$ cat src/rtl/uart_pkg.sv
// rtl/uart_pkg.sv - shared UART timing constants and serializer state encoding
package uart_pkg;

  localparam int CYCLE_1S   = 50_000_000;
  localparam int BAUDRATE   = 115_200;
  // 50 MHz / 115200 rounded down to a whole cycle count per bit
  localparam int CYCLE_UART = 434;

  typedef enum logic [1:0] {
    ST_IDLE,
    ST_START,
    ST_DATA,
    ST_STOP
  } tx_state_t;

endpackage

$ cat src/rtl/uart_tx_fifo_if.sv
// rtl/uart_tx_fifo_if.sv - byte write handshake between a producer and the UART transmitter
interface uart_tx_fifo_if;

  logic [7:0] wr_data;
  logic       wr_valid;
  logic       wr_ready;

  modport master (
    output wr_data,
    output wr_valid,
    input  wr_ready
  );

  modport slave (
    input  wr_data,
    input  wr_valid,
    output wr_ready
  );

endinterface

$ cat src/rtl/sync_fifo.sv
// rtl/sync_fifo.sv - single-clock FIFO with an explicit occupancy register
module sync_fifo #(
  parameter  int WIDTH = 8,
  parameter  int DEPTH = 16,
  localparam int AW    = $clog2(DEPTH)
) (
  input  logic             clk,
  input  logic             res,
  input  logic             push,
  input  logic [WIDTH-1:0] push_data,
  input  logic             pop,
  output logic [WIDTH-1:0] pop_data,
  output logic             full,
  output logic             empty,
  output logic [AW:0]      count
);

  localparam logic [AW:0] FULL_CNT = DEPTH[AW:0];

  logic [WIDTH-1:0] mem [DEPTH];
  logic [AW-1:0]    wr_ptr;
  logic [AW-1:0]    rd_ptr;
  logic             do_push;
  logic             do_pop;

  // Full is decided from the registered count only, so a pop in the same
  // cycle never opens room for a push into a full FIFO.
  assign full     = (count == FULL_CNT);
  assign empty    = (count == '0);
  assign do_push  = push && !full;
  assign do_pop   = pop && !empty;
  assign pop_data = mem[rd_ptr];

  // Storage array; contents need no reset because count gates every read.
  always_ff @(posedge clk) begin
    if (do_push) begin
      mem[wr_ptr] <= push_data;
    end
  end

  // Pointers wrap naturally at DEPTH; count tracks occupancy independently.
  always_ff @(posedge clk or posedge res) begin
    if (res) begin
      wr_ptr <= '0;
      rd_ptr <= '0;
      count  <= '0;
    end else begin
      if (do_push) begin
        wr_ptr <= wr_ptr + 1'b1;
      end
      if (do_pop) begin
        rd_ptr <= rd_ptr + 1'b1;
      end
      case ({do_push, do_pop})
        2'b10:   count <= count + 1'b1;
        2'b01:   count <= count - 1'b1;
        default: count <= count;
      endcase
    end
  end

endmodule

$ cat src/rtl/uart_tx_fifo.sv
// rtl/uart_tx_fifo.sv - FIFO-buffered 8N1 UART transmitter
module uart_tx_fifo
  import uart_pkg::*;
#(
  parameter  int CYCLE_BIT = CYCLE_UART,
  parameter  int DEPTH     = 16,
  localparam int AW        = $clog2(DEPTH)
) (
  input  logic                 clk,
  input  logic                 res,
  uart_tx_fifo_if.slave        wr,
  output logic                 uart_tx,
  output logic                 busy,
  output logic [AW:0]          count
);

  localparam int            CW       = (CYCLE_BIT > 1) ? $clog2(CYCLE_BIT) : 1;
  localparam logic [CW-1:0] CYC_LAST = CW'(CYCLE_BIT - 1);

  tx_state_t     state, state_n;
  logic [CW-1:0] cyc, cyc_n;
  logic [2:0]    bit_idx, bit_idx_n;
  logic [7:0]    shift, shift_n;
  logic          tx_n;
  logic          pop;
  logic [7:0]    pop_data;
  logic          full;
  logic          empty;
  logic          bit_end;

  sync_fifo #(
    .WIDTH (8),
    .DEPTH (DEPTH)
  ) u_fifo (
    .clk       (clk),
    .res       (res),
    .push      (wr.wr_valid),
    .push_data (wr.wr_data),
    .pop       (pop),
    .pop_data  (pop_data),
    .full      (full),
    .empty     (empty),
    .count     (count)
  );

  assign wr.wr_ready = !full;
  assign busy        = (state != ST_IDLE) || !empty;
  assign bit_end     = (cyc == CYC_LAST);

  // Serializer registers; the pin itself is a flop so it never glitches and
  // returns high the moment reset is asserted.
  always_ff @(posedge clk or posedge res) begin
    if (res) begin
      state   <= ST_IDLE;
      cyc     <= '0;
      bit_idx <= '0;
      shift   <= '0;
      uart_tx <= 1'b1;
    end else begin
      state   <= state_n;
      cyc     <= cyc_n;
      bit_idx <= bit_idx_n;
      shift   <= shift_n;
      uart_tx <= tx_n;
    end
  end

  // Next-state logic; tx_n is the line level for the cycle after the edge,
  // which lets a pop and the falling start edge land on the same clock.
  always_comb begin
    state_n   = state;
    cyc_n     = cyc;
    bit_idx_n = bit_idx;
    shift_n   = shift;
    tx_n      = 1'b1;
    pop       = 1'b0;

    case (state)
      ST_IDLE: begin
        if (!empty) begin
          pop     = 1'b1;
          shift_n = pop_data;
          cyc_n   = '0;
          state_n = ST_START;
          tx_n    = 1'b0;
        end
      end

      ST_START: begin
        tx_n = 1'b0;
        if (bit_end) begin
          cyc_n     = '0;
          bit_idx_n = '0;
          state_n   = ST_DATA;
          tx_n      = shift[0];
        end else begin
          cyc_n = cyc + 1'b1;
        end
      end

      ST_DATA: begin
        tx_n = shift[bit_idx];
        if (bit_end) begin
          cyc_n = '0;
          if (bit_idx == 3'd7) begin
            state_n = ST_STOP;
            tx_n    = 1'b1;
          end else begin
            bit_idx_n = bit_idx + 3'd1;
            tx_n      = shift[bit_idx + 3'd1];
          end
        end else begin
          cyc_n = cyc + 1'b1;
        end
      end

      ST_STOP: begin
        tx_n = 1'b1;
        if (bit_end) begin
          cyc_n = '0;
          if (!empty) begin
            // Back-to-back frame: straight into the next start bit.
            pop     = 1'b1;
            shift_n = pop_data;
            state_n = ST_START;
            tx_n    = 1'b0;
          end else begin
            state_n = ST_IDLE;
          end
        end else begin
          cyc_n = cyc + 1'b1;
        end
      end

      default: begin
        state_n = ST_IDLE;
      end
    endcase
  end

endmodule

$ cat src/flat_wrapper.sv
// flat-port wrapper written by rule: the top's interface ports become plain ports
module uart_tx_fifo_flat import uart_pkg::*;
#(
  parameter  int CYCLE_BIT = CYCLE_UART,
  parameter  int DEPTH     = 16,
  localparam int AW        = $clog2(DEPTH)
)
  (clk, res, uart_tx, busy, count, wr_wr_data, wr_wr_valid, wr_wr_ready);
  uart_tx_fifo_if wr_i ();
  input  logic clk;
  input  logic res;
  output logic uart_tx;
  output logic busy;
  output logic [AW:0] count;
  input wire logic [$bits(wr_i.wr_data)-1:0] wr_wr_data;
  input wire logic [$bits(wr_i.wr_valid)-1:0] wr_wr_valid;
  output wire logic [$bits(wr_i.wr_ready)-1:0] wr_wr_ready;
  assign wr_i.wr_data = wr_wr_data;
  assign wr_i.wr_valid = wr_wr_valid;
  assign wr_wr_ready = wr_i.wr_ready;
  uart_tx_fifo #(.CYCLE_BIT(CYCLE_BIT), .DEPTH(DEPTH)) u_core (.clk(clk), .res(res), .wr(wr_i), .uart_tx(uart_tx), .busy(busy), .count(count));
endmodule
$ cat config.mk
export PLATFORM = ihp-sg13g2
export DESIGN_NAME = uart_tx_fifo_flat
export DESIGN_NICKNAME = d
export VERILOG_FILES = /design/src/rtl/uart_pkg.sv /design/src/rtl/uart_tx_fifo_if.sv /design/src/rtl/sync_fifo.sv /design/src/rtl/uart_tx_fifo.sv /design/src/flat_wrapper.sv
export SDC_FILE = /design/constraint.sdc
export NUM_CORES = 1
export LEC_CHECK = 0
export BUFFER_PORTS_ARGS = -buffer_cell sg13g2_buf_2
export CAP_MARGIN = 10
export CORE_ASPECT_RATIO = 1.25
export CORE_MARGIN = 22
export CORE_UTILIZATION = 55
export CTS_CLUSTER_DIAMETER = 150
export CTS_CLUSTER_SIZE = 6
export DETAILED_ROUTE_END_ITERATION = 12
export PLACE_DENSITY = 0.78
export SKIP_CTS_REPAIR_TIMING = 1
export SLEW_MARGIN = 20
export SYNTH_ARGS = -nofsm -noshare
export SYNTH_HDL_FRONTEND = slang
export SYNTH_SLANG_ARGS = --single-unit
export TNS_END_PERCENT = 5
$ cat constraint.sdc
create_clock -name clk -period 3.2 [get_ports clk]
set_input_delay 0.64 -clock clk [delete_from_list [all_inputs] [get_ports clk]]
set_output_delay 0.64 -clock clk [all_outputs]
set_load 0.02 [all_outputs]
### Yosys cells after proc, flatten, opt, wreduce, memory -nomap -nowiden

Memories as Yosys holds them, arrays and structs flattened.
Index checks and enable logic that the tools add are counted.

* register bits after elaboration: 36
* bits in writable memories: 128
* input port bits: 11
* output and inout port bits: 8
* logic and storage cells: 79
* memories kept: 1

Memory list
* u_core.u_fifo.mem: words 16, width 8, read ports 1, clocked after Yosys merged registers in 0, write ports 1, RTL line sync_fifo.sv:20 `logic [WIDTH-1:0] mem [DEPTH];`

* add/subtract/negate cells: 6
* $lt $le $gt $ge: 2
* eq/ne operators: 14
* muxes and demuxes: 33
* reduce and logical (&&, ||, !) cells: 15

Operators by type and width (count)
* $mux 9: 2
* $pmux 9 s2: 1
* $mux 8: 2
* $pmux 8 s2: 1
* $mux 1: 12
* $mux 2: 5
* $pmux 5 s2: 1
* $add 9x1->9 const B: 1
* $eq 9x9->1 const B: 1
* $mux 3: 3
* $add 4x1->4 const B: 2
* $lt 3x4->1 const B: 2
* $ne 2x1->1 const B: 4
* $pmux 2 s4: 1
* $reduce_bool 2->1: 4
* $bmux 1 s3: 2
* $eq 2x2->1 const B: 3
* $pmux 3 s2: 1
* $add 5x1->5 const B: 1
* $eq 5x5->1 const B: 1
* $logic_not 5->1: 1
* $reduce_and 5->1: 1
* $sub 5x1->5 const B: 1
* $eq 2x1->1 const B: 2
* other kinds (12): 15

### Depth between registers and ports, before layout

Gate-level depths: netlist of run 1.

* word-level depth: 7
* depth in mapped cells: 8

### By module

From an unflattened synthesis of run 1, not the netlist that was laid out.

* cells, all modules: 667
* area total of the unflattened synthesis: 15129.2 µm²

Modules (own cells, without submodules)
* sync_fifo: instances 1, cells an instance 473, area each 12214.0 µm², seq. area each 6907.4 µm²
* uart_tx_fifo: instances 1, cells an instance 194, area each 2915.2 µm², seq. area each 1126.7 µm²

### Worst setup path before layout of run 1

No wires, ideal clock.

* kind: register to output
* start: register u_core.u_fifo.count[0]
* end: output port busy
* data arrival time: 0.908 ns
* data required time: 2.560 ns
* slack: 1.652 ns
* stages on the path, launching flop included: 6
* buffers on the path: 1
* cells stage by stage: dfrbpq_1 > buf_8 > nor4_2 > nand2b_2 > nor2_2 > inv_2

* cells in the longest elaborated chain, start to end: 3

Ends and longest elaborated chain
* start, declared: RTL line sync_fifo.sv:15 `output logic [AW:0] count`
* start signal, assigned: RTL line sync_fifo.sv:55 `2'b10: count <= count + 1'b1;`
* start signal, assigned: RTL line sync_fifo.sv:56 `2'b01: count <= count - 1'b1;`
* start signal, assigned: RTL line sync_fifo.sv:57 `default: count <= count;`
* $logic_not 5->1: RTL line sync_fifo.sv:29 `assign empty = (count == '0);`
* $logic_not 1->1: RTL line uart_tx_fifo.sv:47 `assign busy = (state != ST_IDLE) || !empty;`
* $logic_or 1x1->1: RTL line uart_tx_fifo.sv:47
* end, declared: RTL line flat_wrapper.sv:13 `output logic busy;`

No other way between the ends.

### Worst setup path in the final report of run 1

Same ends and word-level chain as after synthesis.

==> results.sh, run 1 <==
export IMPL_reg2reg_from="u_core.u_fifo.rd_ptr[0]$_DFFE_PP0P_"
export IMPL_yosys_cell_types_count=41
export IMPL_fin_crit_sh_pct=68.43
export IMPL_pin_count=19
export IMPL_vias=4950
export IMPL_final_cell_mix="dfrbpq_1 (164), mux2_1 (142), tiehi (128)"
export IMPL_final_cell_area_um2=16720
export IMPL_synth_mux_area_share_pct=26.35
export IMPL_avgSynthCellArea_um2=24.62
export IMPL_fanout_violations=1
export IMPL_clock_latency_ns=0.37
export IMPL_dieHeight_um=226.8
export IMPL_synth_compound_area_share_pct=4.280
export IMPL_numCtsBuffers=49
export IMPL_syn_to_final_growth_pct=13.78
export IMPL_worstPathRequired_ns=2.56
export IMPL_drt_iter0_drc=253
export IMPL_timing_rr_end="u_core.shift[3]$_DFFE_PP0P_"
export IMPL_drcViolationCount=0
export IMPL_hp_class="reg -> reg"
export IMPL_hold_viol_final=0
export IMPL_fin_crit_ns=2.190
export IMPL_drv_slew=0
export IMPL_yosys_warnings=1
export IMPL_cts_root_buf="buf_8"
export IMPL_cts_sinks=164
export IMPL_grt_usage_pct=7.588
export IMPL_ys_seq_area_share_pct=54.67
export IMPL_crit_type="reg -> out"
export IMPL_critPathMaxFanout=8
export IMPL_grt_ovfl_total=0
export IMPL_clkTransAtPathRegs_ns=0.03
export IMPL_holdWs_ns=0.2823
export IMPL_nets=782
export IMPL_synthCells=597
export IMPL_setup_tns_ns=0
export IMPL_grt_pass1_wl_um=37320
export IMPL_yosys_area_share_simple_pct=7.161
export IMPL_cp_end_kind="primary output"
export IMPL_startpoint_type="register"
export IMPL_ys_seq_elements=164
export IMPL_htree_levels=5
export IMPL_core_area_um2=26480
export IMPL_ys_flop_type="dfrbpq_1"
export IMPL_rsz0062_at_grt="no"
export IMPL_core_rowCount=48
export IMPL_cp_startpoint="u_core.u_fifo.count[0]$_DFFE_PP0P_"
export IMPL_drt_pass1_iter_count=4
export IMPL_seqPwrFrac_pct=55.4
export IMPL_synth_comb_area_leader="multiplexers"
export IMPL_dieArea_um2=43130
export IMPL_drive_above_1_share_pct=10.61
export IMPL_gp_congestion=0.4954
export IMPL_power_switching_mw=1.512
export IMPL_tapCellCount=0
export IMPL_max_clock_freq_ghz=0.4567
export IMPL_via_per_inst=6.404
export IMPL_max_slew_margin_pct=75.65
export IMPL_routed_wl_um=23510
export IMPL_cts_buffer_depth=3
export IMPL_clockPowerShare_pct=27.8
export IMPL_power_internal_mw=6.237
export IMPL_setup_violations=0
export IMPL_r2r_cells=6
export IMPL_peakVddDrop_mv=6.063
export IMPL_wl_per_cell_um=30.42
export IMPL_p_leak_nw=738.1
export IMPL_skew_ns=0.008516
export IMPL_worst_slew_pin_slew_ns=0.6106
export IMPL_worst_hold_startpoint="u_core.u_fifo.rd_ptr[3]$_DFFE_PP0P_"
export IMPL_violations="fanout limit"
export IMPL_powerDensity_nw_per_um2=463.4
export IMPL_cp_endpoint="busy"
export IMPL_synth_area_um2=14700
export IMPL_cap_violations=0
export IMPL_synthXorXnorAreaFrac_pct=1.185
export IMPL_antenna_left=0
export IMPL_portBuffers=18
export IMPL_place_area_um2=15200
export IMPL_initial_core_util_pct=55.51
export IMPL_status="finished with violations"
export IMPL_n_antenna_cell=0
export IMPL_dpl_hpwl_um=17030
export IMPL_die_w_um=190.2
export IMPL_worstPathArrival_ns=1.55
export IMPL_switching_share_pct=19.51
export IMPL_combPwrFrac_pct=16.8
export IMPL_final_common_cell="dfrbpq_1"
export IMPL_rrSetupSlack_ns=1.29
export IMPL_grt_start_max_net_pins=17
export IMPL_antenna_found_initial=0
export IMPL_grt_pass1_vias=5320
export IMPL_cts_tree="built"
sequential cells by signal, indices dropped and copies added (netlist names):
| signal | flops |
|---|---|
| u_core.u_fifo.mem | 128 |
| u_core.shift | 8 |
| u_core.bit_idx | 3 |
| u_core.state | 2 |
| u_core.u_fifo.wr_ptr | 4 |
| u_core.u_fifo.count | 5 |
| u_core.u_fifo.rd_ptr | 4 |
| u_core.uart_tx | 1 |
| u_core.cyc | 9 |
power groups by stage:
stage,logic [mW],registers (mW),clock network [mW]
after floorplan,1.14,4.18,0
after global placement,1.23,4.27,0
after detailed placement,1.28,4.32,0
after CTS,1.30,4.30,2.17
after global routing,1.40,4.37,2.27
final,1.30,4.29,2.16
worst min path at each step:
stage / slack, ns / to / cells past startpoint
2_1_floorplan: 0.28 / u_core.cyc[7]$_DFFE_PP0P_ / 1
3_3_place_gp: 0.28 / u_core.u_fifo.rd_ptr[3]$_DFFE_PP0P_ / 1
3_5_place_dp: 0.28 / u_core.u_fifo.rd_ptr[3]$_DFFE_PP0P_ / 1
4_1_cts: 0.29 / u_core.u_fifo.rd_ptr[3]$_DFFE_PP0P_ / 1
5_1_grt: 0.31 / u_core.u_fifo.rd_ptr[3]$_DFFE_PP0P_ / 1
6_report: 0.28 / u_core.u_fifo.rd_ptr[3]$_DFFE_PP0P_ / 1
cells by family after synthesis:
family | Yosys count
mux | 176
flops | 164
simple gates | 114
buf+inv | 71
compound gates | 59
xor+xnor | 12
other cells | 1
routing by layer:
layer	routed length, um	up-vias	track usage (%)
Metal1	-	2541	-
Metal5	0	-	0
Metal3	9199	88	10.65
Metal2	13790	2321	20.83
Metal4	520	0	0.05209
metrics by stage:
stage	setup WS, ns	utilization [%]	cells	power (mW)
finish	1.010	63.16	773	7.749
global route	0.9015	63.16	773	8.033
CTS	0.9696	63.16	773	7.774
detailed placement	1.090	57.39	720	5.594
global placement	1.148	57.39	720	5.506
floorplan	1.652	-	724	5.320
final cells by class:
cell class,count,area [um^2]
fillers,1193,9754
flip-flops and latches,164,8034
multi-input cells,361,5728
clock buffers,49,1504
tie cells,128,929.0
repair buffers,58,453.6
inverters,9,50.80
clock inverters,4,21.77
critical path, cell delays in order (launching register included):
cell and delay [ns]:
dfrbpq_1 0.26, nor4_2 0.32, nand2b_2 0.20, nor2_2 0.22, inv_2 0.07, buf_2 0.10
cells in the mapped netlist, types with 9 or more instances:
cell type	number	area share (%)
buf_1	28	1.4
o21ai_1	19	1.2
nor2b_1	10	0.62
buf_4	11	1.1
mux4_1	34	8.8
mux2_1	142	18
nor2_1	19	0.94
dfrbpq_1	164	55
buf_8	16	2.6
a22oi_1	18	1.3
a21oi_1	9	0.56
nand2_1	33	1.6
(Power assumes the default switching activity.)
==> inputs of run 2 (changes only) <==
==> constraint.sdc (replaced) <==
create_clock -name clk -period 2.2 [get_ports clk]
set_input_delay 0.44 -clock clk [delete_from_list [all_inputs] [get_ports clk]]
set_output_delay 0.44 -clock clk [all_outputs]
set_load 0.02 [all_outputs]
==> run 2 against run 1 <==
- the run still ends with fanout limit unresolved
- setup slack worse by 0.74 ns
- non-clock buffer count increased by 14
- largest power group unchanged
- critical path depth stayed put
- via count rose by 0.40%
==> results.sh, run 2 (synthesis results as in run 1) <==
export IMPL_via_per_inst=6.315
export IMPL_grt_pass1_wl_um=37180
export IMPL_n_antenna_cell=0
export IMPL_skew_ns=0.01257
export IMPL_core_rowCount=48
export IMPL_clockPowerShare_pct=27.8
export IMPL_dpl_hpwl_um=17310
export IMPL_antenna_found_initial=0
export IMPL_cap_violations=0
export IMPL_gp_congestion=0.4945
export IMPL_fin_crit_sh_pct=87.72
export IMPL_drt_pass1_iter_count=4
export IMPL_seqPwrFrac_pct=55.4
export IMPL_portBuffers=18
export IMPL_antenna_left=0
export IMPL_cts_sinks=164
export IMPL_clkTransAtPathRegs_ns=0.03
export IMPL_final_core_util_pct=63.58
export IMPL_top_regs="u_core.u_fifo.mem (128), u_core.cyc (9), u_core.shift (8)"
export IMPL_p_leak_nw=736.5
export IMPL_switching_share_pct=19.48
export IMPL_cts_tree="built"
export IMPL_holdWs_ns=0.2718
export IMPL_violations="fanout limit"
export IMPL_max_slew_margin_pct=80.26
export IMPL_clock_latency_ns=0.37
export IMPL_wl_per_cell_um=29.83
export IMPL_htree_levels=5
export IMPL_syn_to_final_growth_pct=14.53
export IMPL_pin_count=19
export IMPL_numCtsBuffers=49
export IMPL_fin_crit_ns=1.930
export IMPL_dieArea_um2=43130
export IMPL_tapCellCount=0
export IMPL_final_cell_mix="dfrbpq_1 (164), mux2_1 (142), tiehi (128)"
export IMPL_cp_end_kind="primary output"
export IMPL_routed_wl_um=23470
export IMPL_drt_iter0_drc=243
export IMPL_rrSetupSlack_ns=0.54
export IMPL_hold_viol_final=0
export IMPL_rsz0062_at_grt="no"
export IMPL_startpoint_type="register"
export IMPL_hold_path_depth=2
export IMPL_powerDensity_nw_per_um2=669.6
export IMPL_r2r_cells=6
export IMPL_final_common_cell="dfrbpq_1"
export IMPL_worst_slew_pin_slew_ns=0.4951
export IMPL_hp_class="in -> reg"
export IMPL_dieHeight_um=226.8
export IMPL_grt_start_max_net_pins=17
export IMPL_power_switching_mw=2.195
export IMPL_peakVddDrop_mv=7.575
export IMPL_setup_tns_ns=0
export IMPL_layout_setup_ws_ns=0.2701
export IMPL_core_area_um2=26480
export IMPL_die_w_um=190.2
export IMPL_fin_cells=787
export IMPL_fanout_violations=1
export IMPL_nets=796
export IMPL_combPwrFrac_pct=16.8
export IMPL_largest_register="u_core.u_fifo.mem"
export IMPL_setup_violations=0
export IMPL_power_internal_mw=9.075
export IMPL_whs_endpoint="u_core.u_fifo.mem[5][2]$_DFFE_PP_"
export IMPL_worst_hold_startpoint="wr_wr_data[2]"
export IMPL_critPathMaxFanout=8
export IMPL_worstPathRequired_ns=1.76
export IMPL_grt_usage_pct=7.529
export IMPL_grt_pass1_vias=5374
export IMPL_status="finished with violations"
export IMPL_reg2reg_from="u_core.u_fifo.count[0]$_DFFE_PP0P_"
export IMPL_largest_reg_flops=128
export IMPL_cts_buffer_depth=3
export IMPL_timing_rr_end="u_core.u_fifo.mem[7][7]$_DFFE_PP_"
export IMPL_drcViolationCount=0
export IMPL_placedCellCount=734
export IMPL_initial_core_util_pct=55.51
export IMPL_vias=4970
export IMPL_cts_root_buf="buf_8"
export IMPL_max_clock_freq_ghz=0.5182
export IMPL_drv_slew=0
export IMPL_crit_type="reg -> out"
export IMPL_grt_ovfl_total=0
export IMPL_drive_above_1_share_pct=11.05
export IMPL_place_ws_ns=0.4157
export IMPL_worstPathArrival_ns=1.49
## run 2: worst max path at each step
stage                                                   from                                 end
after floorplan           u_core.u_fifo.count[0]$_DFFE_PP0P_                                busy
after global placement                           wr_wr_valid   u_core.u_fifo.mem[7][4]$_DFFE_PP_
after global routing      u_core.u_fifo.count[0]$_DFFE_PP0P_                                busy
after CTS                 u_core.u_fifo.count[0]$_DFFE_PP0P_                                busy
final                     u_core.u_fifo.count[0]$_DFFE_PP0P_                                busy
after detailed placement                         wr_wr_valid  u_core.u_fifo.mem[12][7]$_DFFE_PP_
## run 2: layout make-up
| cell class | count | area, um^2 |
|---|---|---|
| fill | 1180 | 9644 |
| clock buffer | 49 | 1504 |
| timing repair buffer | 72 | 564.3 |
| multi-input combinational | 361 | 5728 |
| tie | 128 | 929.0 |
| clock inverter | 4 | 21.77 |
| sequential | 164 | 8034 |
| inverter | 9 | 50.80 |
## run 2: layer usage
metal	up-vias	wire length (um)	global-route usage (%)	part of all wire [%]
Metal5	-	4	0	0.017
Metal4	2	721	0.05209	3.1
Metal3	101	9416	10.95	40
Metal2	2296	13330	20.17	57
Metal1	2571	-	-	-
## run 2: through the flow
stage / area (um^2) / total power, mW
6_report: 16830 / 11.27
4_1_cts: 16830 / 11.32
3_5_place_dp: 15310 / 8.152
2_1_floorplan: 15620 / 7.739
5_1_grt: 16830 / 11.69
3_3_place_gp: 15310 / 8.037
## run 2: critical path, cell delays in order, from the launching register on
cell and delay, ns:
dfrbpq_1 0.25, nor4_2 0.29, nand2b_2 0.19, nor2_2 0.21
inv_2 0.08, buf_2 0.11
## run 2: power groups by stage
stage	registers, mW	clock network [mW]	logic (mW)
floorplan	6.08	0	1.66
global placement	6.23	0	1.80
detailed placement	6.28	0	1.87
CTS	6.25	3.16	1.90
global route	6.34	3.30	2.04
finish	6.25	3.13	1.90
==> inputs of run 3 (changes only) <==
--- a/config.mk
+++ b/config.mk
@@ -5,16 +5,18 @@
 export SDC_FILE = /design/constraint.sdc
 export NUM_CORES = 1
 export LEC_CHECK = 0
+export ABC_AREA = 1
 export BUFFER_PORTS_ARGS = -buffer_cell sg13g2_buf_2
 export CAP_MARGIN = 10
 export CORE_ASPECT_RATIO = 1.25
 export CORE_MARGIN = 22
-export CORE_UTILIZATION = 55
+export CORE_UTILIZATION = 37
 export CTS_CLUSTER_DIAMETER = 150
 export CTS_CLUSTER_SIZE = 6
 export DETAILED_ROUTE_END_ITERATION = 12
-export PLACE_DENSITY = 0.78
+export PLACE_DENSITY = 0.57
 export SKIP_CTS_REPAIR_TIMING = 1
+export SKIP_LAST_GASP = 1
 export SLEW_MARGIN = 20
 export SYNTH_ARGS = -nofsm -noshare
 export SYNTH_HDL_FRONTEND = slang
==> run 3 against run 2 <==
- the flow still finishes with violations (fanout limit)
- clock skew is 0.0036 ns lower
- critical path depth stayed put
- flip-flop and latch count is the same
- largest cell class unchanged
- highest routed layer is now Metal4
==> results.sh, run 3 <==
export IMPL_vias=6285
export IMPL_ys_top_cells_by_area="dfrbpq_1 (56%), o21ai_1 (9.0%), nand2_1 (8.0%)"
export IMPL_largest_register="u_core.u_fifo.mem"
export IMPL_drcViolationCount=0
export IMPL_yosys_warnings=1
export IMPL_seqPwrFrac_pct=56.6
export IMPL_tapCellCount=0
export IMPL_seqCellArea_um2=8034
export IMPL_ys_seq_elements=164
export IMPL_status="finished with violations"
export IMPL_ys_flop_type="dfrbpq_1"
export IMPL_clkTransAtPathRegs_ns=0.03
export IMPL_startpoint_type="register"
export IMPL_cp_end_kind="primary output"
export IMPL_die_w_um=220.0
export IMPL_max_slew_margin_pct=84.92
export IMPL_multi_input_area_um2=5563
export IMPL_grt_pass1_wl_um=41700
export IMPL_wl_per_cell_um=23.32
export IMPL_largest_reg_flops=128
export IMPL_violations="fanout limit"
export IMPL_clockPowerShare_pct=29.7
export IMPL_drt_iter0_drc=250
export IMPL_dpl_hpwl_um=19790
export IMPL_drive_above_1_share_pct=9.375
export IMPL_combPwrFrac_pct=13.7
export IMPL_cts_sinks=164
export IMPL_worstPathArrival_ns=1.27
export IMPL_drv_slew=0
export IMPL_critPathMaxFanout=7
export IMPL_worst_slew_pin_slew_ns=0.3780
export IMPL_top_usage_layer="Metal2"
export IMPL_cp_buffers_inverters=1
export IMPL_critPathTopFamily="simple AND/OR/NAND/NOR gates"
export IMPL_syn_to_final_growth_pct=19.23
export IMPL_setup_tns_ns=0
export IMPL_slowest_stage="dfrbpq_1"
export IMPL_cp_cell_sequence="nor2_2 > nand2_1 > nor2_2 > nand2_1 > buf_2"
export IMPL_portBuffers=18
export IMPL_avgSynthCellArea_um2=16.11
export IMPL_yosysMostFrequentCell="dfrbpq_1"
export IMPL_setup_violations=0
export IMPL_drt_pass1_iter_count=4
export IMPL_dieHeight_um=264.1
export IMPL_max_clock_freq_ghz=0.5842
export IMPL_grtUsagemetal3_pct=10.16
export IMPL_grt_start_max_net_pins=17
export IMPL_cpPeakStageDelay_ns=0.24
export IMPL_skew_ns=0.008999
export IMPL_nets=1129
export IMPL_route_metal3_wl_um=11510
export IMPL_yosys_top_cells_count="dfrbpq_1 (164), nand2_1 (158), o21ai_1 (142)"
export IMPL_dieArea_um2=58100
export IMPL_grt_pass1_vias=6445
export IMPL_n_antenna_cell=0
export IMPL_dr_wl_metal4_um=504
export IMPL_final_common_cell="dfrbpq_1"
export IMPL_use_metal4_pct=0.1834
export IMPL_peakVddDrop_mv=10.09
export IMPL_synth_top_cell_area_share_pct=56.05
export IMPL_cts_root_buf="buf_8"
export IMPL_total_power_mw=10.58
export IMPL_crit_type="reg -> out"
export IMPL_numCtsBuffers=49
export IMPL_rsz0062_at_grt="no"
export IMPL_worstPathRequired_ns=1.76
export IMPL_power_switching_mw=2.193
export IMPL_routed_wl_um=26120
export IMPL_grt_usage_pct=6.267
export IMPL_powerDensity_nw_per_um2=619.3
export IMPL_top_regs="u_core.u_fifo.mem (128), u_core.cyc (9), u_core.shift (8)"
export IMPL_pin_count=19
export IMPL_synth_top_area_cell="dfrbpq_1"
export IMPL_core_area_um2=38520
export IMPL_hold_viol_final=0
export IMPL_yosys_cell_types_count=30
export IMPL_p_leak_nw=1417
export IMPL_antenna_found_initial=0
export IMPL_clock_latency_ns=0.38
export IMPL_cap_violations=0
export IMPL_fanout_violations=1
export IMPL_power_internal_mw=8.390
export IMPL_final_cell_mix="dfrbpq_1 (164), nand2_1 (158), o21ai_1 (142)"
export IMPL_gp_congestion=0.4821
export IMPL_grt_ovfl_total=0
export IMPL_htree_levels=5
export IMPL_fin_crit_sh_pct=77.80
export IMPL_cts_tree="built"
export IMPL_hp_class="in -> reg"
export IMPL_synth_area_um2=14330
export IMPL_antenna_left=0
export IMPL_fin_crit_ns=1.712
export IMPL_grtUsagemetal2_pct=15.30
export IMPL_cts_buffer_depth=3
export IMPL_ys_seq_area_share_pct=56.05
export IMPL_switching_share_pct=20.72
export IMPL_fill_cells=2383
export IMPL_synthCells=890
export IMPL_initial_core_util_pct=37.21
export IMPL_core_rowCount=58
export IMPL_via_per_inst=5.612
export IMPL_drt_metal2_wl_um=14110
## run 3: cell type report
cell class / instances / area share (%)
Clock buffer: 49 / 8.801
Clock inverter: 4 / 0.1274
Inverter: 49 / 1.582
Multi-Input combinational cell: 625 / 32.55
Sequential cell: 164 / 47.01
Tie cell: 128 / 5.436
Timing Repair Buffer: 101 / 4.491
## run 3: routing by layer
layer	vias up	part of all wire [%]
Metal1	3455	-
Metal2	2755	54
Metal3	75	44
Metal4	0	1.9
Metal5	-	0
## run 3: path summary, 6_finish.rpt
path	start	endpoint	slack [ns]	cells past startpoint
max	u_core.u_fifo.count[0]$_DFFE_PP0P_	busy	0.49	5
min	wr_wr_data[6]	u_core.u_fifo.mem[9][6]$_DFFE_PP_	0.28	3
max reg2reg	u_core.u_fifo.count[0]$_DFFE_PP0P_	u_core.u_fifo.count[4]$_DFFE_PP0P_	0.58	11
min reg2reg	u_core.u_fifo.mem[13][4]$_DFFE_PP_	u_core.u_fifo.mem[13][4]$_DFFE_PP_	0.29	2
max in group asynchronous	res	u_core.cyc[8]$_DFFE_PP0P_	1.38	4
min in group asynchronous	res	u_core.u_fifo.count[3]$_DFFE_PP0P_	0.43	2
## run 3: kinds of logic (layout without fill, tap and decap cells)
group                  Yosys count  count (layout)  share of synthesized area, %
AND/OR/NAND/NOR                382             382                         22.30
AO/OA/AOI/OAI                  232             232                         15.39
flip-flops                     164             164                         56.05
buffers and inverters          100             203                         5.089
XOR/XNOR                        11              11                         1.114
other                            1             128                       0.05064
## run 3: worst min-delay path: cells and delay by family
family / cells / cell delay (ns)
buffers and inverters: 2 / 0.12
AO/OA/AOI/OAI: 1 / 0.07
## run 3: per-stage QoR
stage | area (um^2) | hold WS [ns] | worst slack [ns] | util, % | cells
after global placement | 15560 | 0.2749 | 0.6090 | 40.41 | 1067
final | 17090 | 0.2785 | 0.4883 | 44.37 | 1120
after detailed placement | 15560 | 0.2800 | 0.5727 | 40.41 | 1067
after CTS | 17090 | 0.2642 | 0.4465 | 44.37 | 1120
after floorplan | 15260 | 0.2650 | 0.7740 | - | 1017
after global routing | 17090 | 0.2685 | 0.3548 | 44.37 | 1120
## run 3: power by group through the flow
stage | combinational, mW | sequential (mW) | clock [mW]
final | 1.45 | 5.99 | 3.14
after global routing | 1.67 | 6.07 | 3.34
after CTS | 1.46 | 6.00 | 3.19
after detailed placement | 1.45 | 6.03 | 0
after global placement | 1.42 | 6.02 | 0
after floorplan | 1.15 | 5.90 | 0
